**src/rtl/alu_arbiter_seq_pkg.sv**
```systemverilog
// Shared definitions for the ALU arbiter/sequencer: state encoding, opcodes,
// status bit positions and the opcode legality check.
package alu_arbiter_seq_pkg;

  localparam int NREQ  = 2;
  localparam int CNT_W = 8;
  localparam logic [3:0] OP_MAX = 4'd13;

  typedef enum logic [1:0] {
    ST_IDLE = 2'd0,
    ST_EXEC = 2'd1,
    ST_RESP = 2'd2
  } state_t;

  typedef enum logic [3:0] {
    OP_SUB  = 4'd0,
    OP_AND  = 4'd1,
    OP_OR   = 4'd2,
    OP_NOT  = 4'd3,
    OP_XOR  = 4'd4,
    OP_NAND = 4'd5,
    OP_NOR  = 4'd6,
    OP_XNOR = 4'd7,
    OP_SHL  = 4'd8,
    OP_SHR  = 4'd9,
    OP_ROL  = 4'd10,
    OP_ROR  = 4'd11,
    OP_INC  = 4'd12,
    OP_ADD  = 4'd13
  } opcode_t;

  localparam int ST_ZERO   = 4;
  localparam int ST_SIGN   = 3;
  localparam int ST_CARRY  = 2;
  localparam int ST_OVER7  = 1;
  localparam int ST_PARITY = 0;

  function automatic logic op_legal(input logic [3:0] op);
    return op <= OP_MAX;
  endfunction

endpackage

```
**src/rtl/rr_arb2.sv**
```systemverilog
// Two-input round-robin grant. On a tie the requester that did not win last
// time is granted; a lone requester always wins.
module rr_arb2 (
  input  logic [1:0] valid,
  input  logic       last,
  output logic [1:0] grant
);

  always_comb begin
    grant = 2'b00;
    case (valid)
      2'b01:   grant = 2'b01;
      2'b10:   grant = 2'b10;
      2'b11:   grant = last ? 2'b01 : 2'b10;
      default: grant = 2'b00;
    endcase
  end

endmodule

```
**src/rtl/alu_arbiter_seq.sv**
```systemverilog
// Arbitrates two requesters onto the shared 4-bit ALU, one operation in flight,
// and returns the captured result over a per-requester valid/ready channel.
module alu_arbiter_seq
  import alu_arbiter_seq_pkg::*;
(
  input  logic             iClk,
  input  logic             iRst_n,
  input  logic [1:0]       iReqValid,
  output logic [1:0]       oReqReady,
  input  logic [3:0]       iReqA0,
  input  logic [3:0]       iReqA1,
  input  logic [3:0]       iReqB0,
  input  logic [3:0]       iReqB1,
  input  logic [3:0]       iReqOp0,
  input  logic [3:0]       iReqOp1,
  output logic [1:0]       oRspValid,
  input  logic [1:0]       iRspReady,
  output logic [4:0]       oRspR,
  output logic [4:0]       oRspStatus,
  output logic             oRspErr,
  output logic [3:0]       oAluA,
  output logic [3:0]       oAluB,
  output logic [3:0]       oAluOp,
  input  logic [4:0]       iAluR,
  input  logic [4:0]       iAluStatus,
  output logic             oBusy,
  output logic [CNT_W-1:0] oOpCount,
  output state_t           oState
);

  // Handshakes: a transfer happens on a rising edge where valid and ready are
  // both high; ready never depends on anything but state and request valids.
  state_t           state_q, state_d;
  logic [1:0]       grant;
  logic             last_q, owner_q;
  logic [3:0]       a_q, b_q, op_q;
  logic [4:0]       r_q, status_q;
  logic             err_q;
  logic [CNT_W-1:0] cnt_q;
  logic             hs, sel_idx, sel_legal, rsp_acc;
  logic [3:0]       sel_a, sel_b, sel_op;

  rr_arb2 u_arb (
    .valid (iReqValid),
    .last  (last_q),
    .grant (grant)
  );

  always_comb begin
    sel_idx   = grant[1];
    sel_a     = sel_idx ? iReqA1  : iReqA0;
    sel_b     = sel_idx ? iReqB1  : iReqB0;
    sel_op    = sel_idx ? iReqOp1 : iReqOp0;
    sel_legal = op_legal(sel_op);
    hs        = (state_q == ST_IDLE) && (grant != 2'b00);
    rsp_acc   = (state_q == ST_RESP) && iRspReady[owner_q];
  end

  always_ff @(posedge iClk or negedge iRst_n) begin
    if (!iRst_n) state_q <= ST_IDLE;
    else         state_q <= state_d;
  end

  always_comb begin
    state_d = state_q;
    case (state_q)
      ST_IDLE: if (hs) state_d = sel_legal ? ST_EXEC : ST_RESP;
      ST_EXEC: state_d = ST_RESP;
      ST_RESP: if (rsp_acc) state_d = ST_IDLE;
      default: state_d = ST_IDLE;
    endcase
  end

  always_comb begin
    oReqReady = (state_q == ST_IDLE) ? grant : 2'b00;
    oRspValid = 2'b00;
    if (state_q == ST_RESP) oRspValid = owner_q ? 2'b10 : 2'b01;
    oBusy  = (state_q != ST_IDLE);
    oState = state_q;
  end

  // Operand registers load only for legal ops so the ALU inputs stay put when
  // an illegal request is bounced straight to the response phase.
  always_ff @(posedge iClk or negedge iRst_n) begin
    if (!iRst_n) begin
      last_q   <= 1'b1;
      owner_q  <= 1'b0;
      a_q      <= '0;
      b_q      <= '0;
      op_q     <= '0;
      r_q      <= '0;
      status_q <= '0;
      err_q    <= 1'b0;
      cnt_q    <= '0;
    end else begin
      if (hs) begin
        owner_q <= sel_idx;
        last_q  <= sel_idx;
        if (sel_legal) begin
          a_q  <= sel_a;
          b_q  <= sel_b;
          op_q <= sel_op;
        end else begin
          r_q      <= '0;
          status_q <= '0;
          err_q    <= 1'b1;
        end
      end
      if (state_q == ST_EXEC) begin
        r_q      <= iAluR;
        status_q <= iAluStatus;
        err_q    <= 1'b0;
      end
      if (rsp_acc) cnt_q <= cnt_q + 1'b1;
    end
  end

  assign oAluA      = a_q;
  assign oAluB      = b_q;
  assign oAluOp     = op_q;
  assign oRspR      = r_q;
  assign oRspStatus = status_q;
  assign oRspErr    = err_q;
  assign oOpCount   = cnt_q;

endmodule

```
**config.mk**
```make
export PLATFORM = asap7
export DESIGN_NAME = alu_arbiter_seq
export DESIGN_NICKNAME = d
export VERILOG_FILES = /design/src/rtl/alu_arbiter_seq_pkg.sv /design/src/rtl/rr_arb2.sv /design/src/rtl/alu_arbiter_seq.sv
export SDC_FILE = /design/constraint.sdc
export NUM_CORES = 1
export LEC_CHECK = 0
export CORE_UTILIZATION = 60
export CORNER = BC
export DETAILED_ROUTE_END_ITERATION = 6
export DONT_BUFFER_PORTS = 1
export HOLD_SLACK_MARGIN = 10.0
export PLACE_DENSITY_LB_ADDON = 0.25
export SETUP_SLACK_MARGIN = 10.0
export SLEW_MARGIN = 20
export SYNTH_ARGS = -nofsm -noshare
export SYNTH_HDL_FRONTEND = slang
export SYNTH_HIERARCHICAL = 1
export SYNTH_MINIMUM_KEEP_SIZE = 0
export SYNTH_SLANG_ARGS = --single-unit
```
**constraint.sdc**
```tcl
# times in ps, capacitances in fF
create_clock -name iClk -period 250 [get_ports iClk]
set_input_delay 37.5 -clock iClk [delete_from_list [all_inputs] [get_ports iClk]]
set_output_delay 37.5 -clock iClk [all_outputs]
set_load 10 [all_outputs]
```
; ---- After elaboration in Yosys (flattened, before gate mapping)
; Cells that the tools add are included.
[word_totals]
out_inout_bits = 38
elab_cells = 51
input_bits = 40
regBits = 35
[classes]
n_eq_ne = 8
n_mux = 21
reduce_logical = 9
order_cmp = 2
n_addsub = 1
[op_table]
columns = operator, count
row1 = 5-bit 2-to-1 mux, 4
row2 = 2-bit 2-to-1 mux, 7
row3 = 4-bit 2-to-1 mux, 3
row4 = 2-bit one-hot mux with 3 select lines, 2
row5 = 8-bit by 1-bit adder with 8-bit output (second input constant), 1
row6 = 2-bit equality test (second input constant), 3
row7 = 2-bit AND reduction, 3
row8 = 2-bit nonzero test, 3
row9 = 1-bit 2-to-1 mux, 5
row10 = 2-bit by 1-bit equality test with 1-bit output (second input constant), 2
row11 = 4-bit less-or-equal comparator (second input constant), 1
row12 = 2-bit != test (second input constant), 2
row13 = 1-bit logical AND, 2
row14 = 2-bit zero test, 1
row15 = 1-bit by 2-bit < comparator with 1-bit output (second input constant), 1
row16 = 2-bit by 1-bit != test with 1-bit output (second input constant), 1

; ---- Depth between registers and ports, before layout
[logic_depth]
ltp_word = 7
ltp_mapped = 9
ltp_nobuf = 7

; ---- Cells and area by module
; Netlist, hierarchy kept.
[modules_own_cells]
columns = module, instances, cells_each, seq_area_each_um2, area_per_inst_um2
row1 = alu_arbiter_seq, 1, 195, 13.268, 26.798
row2 = rr_arb2, 1, 3, 0.000, 0.277

; ---- Worst setup path after synthesis
; Ideal clock, no wire load.
[synth_timing]
path_type = flip-flop to flip-flop
start = register last_q
end = register r_q[0], in the netlist oRspR[0]
setup_ps = 14.6
arrival_time_ps = 180.9
n_path_buf = 2
stages_incl_launch_ff = 10
required_time_ps = 235.4
path_slack_ps = 54.4
synth_period_minus_slack_ps = 195.6
path_cell_list = DFFASRHQNx1 > INVx1 > AOI21x1 > BUFx6f > AND2x4 > AO32x2 > NAND2x2 > BUFx6f > AND3x1 > AO21x2
[synth_between]
elab_chain_len = 6
word_cells_on_any_way = 9
classes_between = 1 x order compare / 1 x eq/ne / 3 x mux / 4 x reduce/logical
[synth_rtl]
columns = item, line
row1 = "start, declared", alu_arbiter_seq.sv:35  ; logic last_q, owner_q;
row2 = "start signal, assigned", alu_arbiter_seq.sv:98  ; last_q <= sel_idx;
row3 = 2-bit 2-to-1 mux *, rr_arb2.sv:14  ; 2'b11: grant = last ? 2'b01 : 2'b10;
row4 = 2-bit one-hot mux with 3 select lines *, rr_arb2.sv:11  ; case (valid)
row5 = via grant[1], alu_arbiter_seq.sv:34  ; logic [1:0] grant;
row6 = 4-bit 2-to-1 mux / 2-bit nonzero test (equally long branches), "alu_arbiter_seq.sv:53, alu_arbiter_seq.sv:55"
row7 = 4-bit less-or-equal comparator / 1-bit logical AND (equally long branches), "alu_arbiter_seq_pkg.sv:39, alu_arbiter_seq.sv:55"
row8 = 2-bit by 1-bit != test with 1-bit output (no line) / 2-bit nonzero test (equally long branches), --
row9 = 2-bit AND reduction (no line) *, --
row10 = "end signal, assigned", alu_arbiter_seq.sv:110  ; r_q <= iAluR;
row11 = "end, declared", alu_arbiter_seq.sv:37  ; logic [4:0] r_q, status_q;
; The timed path passes the listed nets; every way through them passes the cells marked *.
; A chain may end at the register's enable or synchronous reset.

; ---- Worst setup path after layout
[layout_timing]
start = register last_q
end = register status_q[0], in the netlist oRspStatus[0]
[layout_between]
elab_chain_len = 6
word_cells_on_any_way = 9
classes_between = 1 x order compare / 1 x eq/ne / 3 x mux / 4 x reduce/logical
[layout_rtl]
columns = item, line
row1 = 2-bit 2-to-1 mux *, rr_arb2.sv:14
row2 = 2-bit one-hot mux with 3 select lines *, rr_arb2.sv:11
row3 = via grant[1], alu_arbiter_seq.sv:34
row4 = 4-bit 2-to-1 mux / 2-bit nonzero test (equally long branches), "alu_arbiter_seq.sv:53, alu_arbiter_seq.sv:55"
row5 = 4-bit less-or-equal comparator / 1-bit logical AND (equally long branches), "alu_arbiter_seq_pkg.sv:39, alu_arbiter_seq.sv:55"
row6 = 2-bit by 1-bit != test with 1-bit output (no line) / 2-bit nonzero test (equally long branches), --
row7 = 2-bit AND reduction (no line) *, --
row8 = "end signal, assigned", alu_arbiter_seq.sv:111  ; status_q <= iAluStatus;
row9 = "end, declared", alu_arbiter_seq.sv:37
; Marked as above.

==> flow_metrics.py <==
metrics = {
    "final_layout": {
        "syn2layout_area_growth_pct": 15.0,
        "antenna_cells": 0,
        "fin_util": 0.724,
        "drive_above_1_share": 0.312,
        "finalNetCount": 286,
        "final_cells": 295,
        "final_area_um2": 31.1,
        "fillers": 249,
    },
    "sta": {
        "fmax_mhz": 4360,
        "fin_skew_ps": 3.27,
        "final_max_slew_viol_count": 0,
        "finalSetupViolations": 0,
        "min_period_over_period": 0.917,
        "period_needed_ps": 229,
        "worst_pin_slew_ps": 115,
        "rsz0062_at_grt": "false",
        "fin_setup_tns_ps": 0,
        "slew_headroom": 0.640,
        "finalHoldViolCount": 0,
    },
    "yosys": {
        "ys.flop_type": "DFFASRHQNx1",
        "async_flop_share": 1.00,
        "synth_cell_type_count": 29,
        "ys_ff_latch": 35,
        "ys_seq_area_frac": 0.490,
        "synthTopCellsByCount": "INVx1, DFFASRHQNx1, AND2x2, AND3x1",
        "synth_most_common_cell": "INVx1",
        "synth_top_cells_by_area": "DFFASRHQNx1, INVx1, AND2x2",
        "syn-cell-area_um2": 27.1,
        "synthCells": 198,
        "synth_top_cell_by_area": "DFFASRHQNx1",
        "yosysWarnings": 33,
        "netlist.area_leader.share": 0.490,
        "postSynthAreaPerCell_um2": 0.137,
    },
    "route": {
        "drc": 0,
        "drt_iter0_drc": 24,
        "first_pass_iters": 4,
        "num_vias": 1823,
        "wl_um": 503,
        "via_per_inst": 6.18,
        "wl_m3_um": 227,
        "wire_per_inst_um": 1.71,
        "wl_m2_um": 154,
        "final_antenna_net_count": 0,
        "m4_length_um": 64,
    },
    "grt": {
        "grt_pass1_vias": 1791,
        "grt_first_pass_wirelength_um": 800,
        "grt_max_degree": 36,
        "grt-ovfl-total": 0,
        "grt_use_total": 0.0830,
    },
    "pwr": {
        "leakage_nw": 14.6,
        "powerDensity_nw_per_um2": 44100,
        "irDropWorstVdd_v": 0.00692,
    },
    "die": {
        "placementRows": 24,
        "die_w_um": 8.72,
        "fp.dieH_um": 8.72,
        "core_area_um2": 43.0,
        "num_io_pins": 78,
        "die_area_um2": 76.0,
        "start_util": 0.629,
    },
    "run_status": {
        "outcome": "finished, final reports clean",
    },
    "hold_path": {
        "worstHoldStart": "iAluR[1]",
        "holdPathStages": 2,
        "hold_end": "oRspR[1]$_DFFE_PN0P_",
        "hold_path_class": "in -> reg",
    },
    "clock_network": {
        "cts_buffer_depth": 2,
        "cts_max_level": 2,
        "cts_tree": "built",
        "clk_pin_slew_ps": 23,
        "clk_latency_ps": 37,
        "postCtsSetupRepairBufs": 0,
        "cts_buffers": 5,
        "cts_num_sinks": 35,
        "ctsRootBufferMaster": "BUFx2",
    },
    "place": {
        "placedCellCount": 274,
        "dp_hpwl_um": 392,
        "globalplace.congestion": 0.531,
        "portBuffers": 0,
        "place_area_um2": 29.4,
    },
    "critical_path": {
        "cp-end-kind": "flop",
        "reg2reg_to": "oRspStatus[0]$_DFFE_PN0P_",
        "cp.required_ps": 278,
        "crit_type": "reg -> reg",
        "reg2reg_slack_ps": 21,
        "cp_max_fo": 12,
        "cp-start-kind": "flop",
        "crit_arrival_ps": 257,
        "worstReg2RegStart": "last_q$_DFFE_PN1P_",
        "reg2reg_depth": 8,
    },
    "run": {
        "drv_cap": 0,
    },
}
-- sequential cells by signal (all words and copies together) (netlist names), 2 cells and up --
| register | cells |
|---|---|
| oAluOp | 4 |
| oRspR | 5 |
| oAluB | 4 |
| oRspStatus | 5 |
| oAluA | 4 |
| oOpCount | 8 |
| oState | 2 |
-- cell families (layout without fill, tap and decap cells) --
logic type,Yosys count,after routing,share of synthesized area
simple gates,56,56,0.188
flops,35,35,0.490
buf+inv,53,68,0.104
compound gates,47,47,0.180
other cells,1,35,0.00162
xor+xnor,6,6,0.0355
-- power by group --
group	internal (mW)	total (mW)	switching, mW
clock	0.0678	0.135	0.0673
sequential	0.353	0.413	0.0596
combinational	0.235	0.825	0.590
total	0.656	1.37	0.717
-- critical path: stages (launching register included) --
cell and delay, ps:
DFFASRHQNx1 48, INVx1 14, AOI21x1 21, AND2x4 22
AO32x2 39, NAND2x2 27, AND3x1 22, AO21x1 12
BUFx2 13
-- repair_timing --
| item | 4_1_cts | 5_1_grt |
|---|---|---|
| endpoints found under the setup margin | 0 | 0 |
| hold endpoints to repair | 46 | 0 |
| hold buffers | 13 | 0 |
| gates resized for setup | 0 | 0 |
-- through the flow --
step                      setup WS [ps]  hold slack (ps)  power (mW)
after CTS                          21.9             11.6        1.38
final                              20.8             11.8        1.37
after global placement             37.5             18.7        1.23
after detailed placement           34.5             21.1        1.24
after global routing               14.4             10.3        1.41
after floorplan                    54.4             11.7        1.20
-- metal layers --
metal / track usage / share of wire / vias to the layer above
M4: 0.0466 / 0.13 / 59
M7: 0 / 0 / -
M5: 0.0505 / 0.11 / 0
M2: 0.162 / 0.31 / 936
M6: 0 / 0 / 0
M3: 0.153 / 0.45 / 143
M1: - / - / 685
-- layout make-up --
class                   instances  area (um^2)  area share
tie cells                      35         1.53      0.0492
clock buffers                   8        0.787      0.0253
flip-flops and latches         35         13.3       0.426
inverters                      44         2.00      0.0641
well taps                      48         1.40      0.0449
multi-input cells             109         10.9       0.352
repair buffers                 16         1.21      0.0389
-- worst max path at each step --
stage | from | to | cells after the start
floorplan | last_q$_DFFE_PN1P_ | oRspR[0]$_DFFE_PN0P_ | 9
global placement | last_q$_DFFE_PN1P_ | oRspStatus[3]$_DFFE_PN0P_ | 7
detailed placement | last_q$_DFFE_PN1P_ | oRspR[4]$_DFFE_PN0P_ | 7
CTS | last_q$_DFFE_PN1P_ | oRspStatus[0]$_DFFE_PN0P_ | 8
global route | last_q$_DFFE_PN1P_ | oRspStatus[0]$_DFFE_PN0P_ | 8
finish | last_q$_DFFE_PN1P_ | oRspStatus[0]$_DFFE_PN0P_ | 8
-- cell usage in the layout, fill, tap and decap left out, types with 2 or more instances in the layout --
master	instances
OAI21x1	4
INVx2	2
AO21x1	13
AO21x2	9
OA21x2	12
AND2x2	16
OA211x2	2
DFFASRHQNx1	35
BUFx2	19
XNOR2x2	6
BUFx3	3
BUFx8	2
TIEHIx1	35
OR3x1	13
AND3x1	15
AOI21x1	3
NAND2x1	3
NOR2x1	4
INVx1	41
Note: power is estimated with default switching activity, not from simulation.
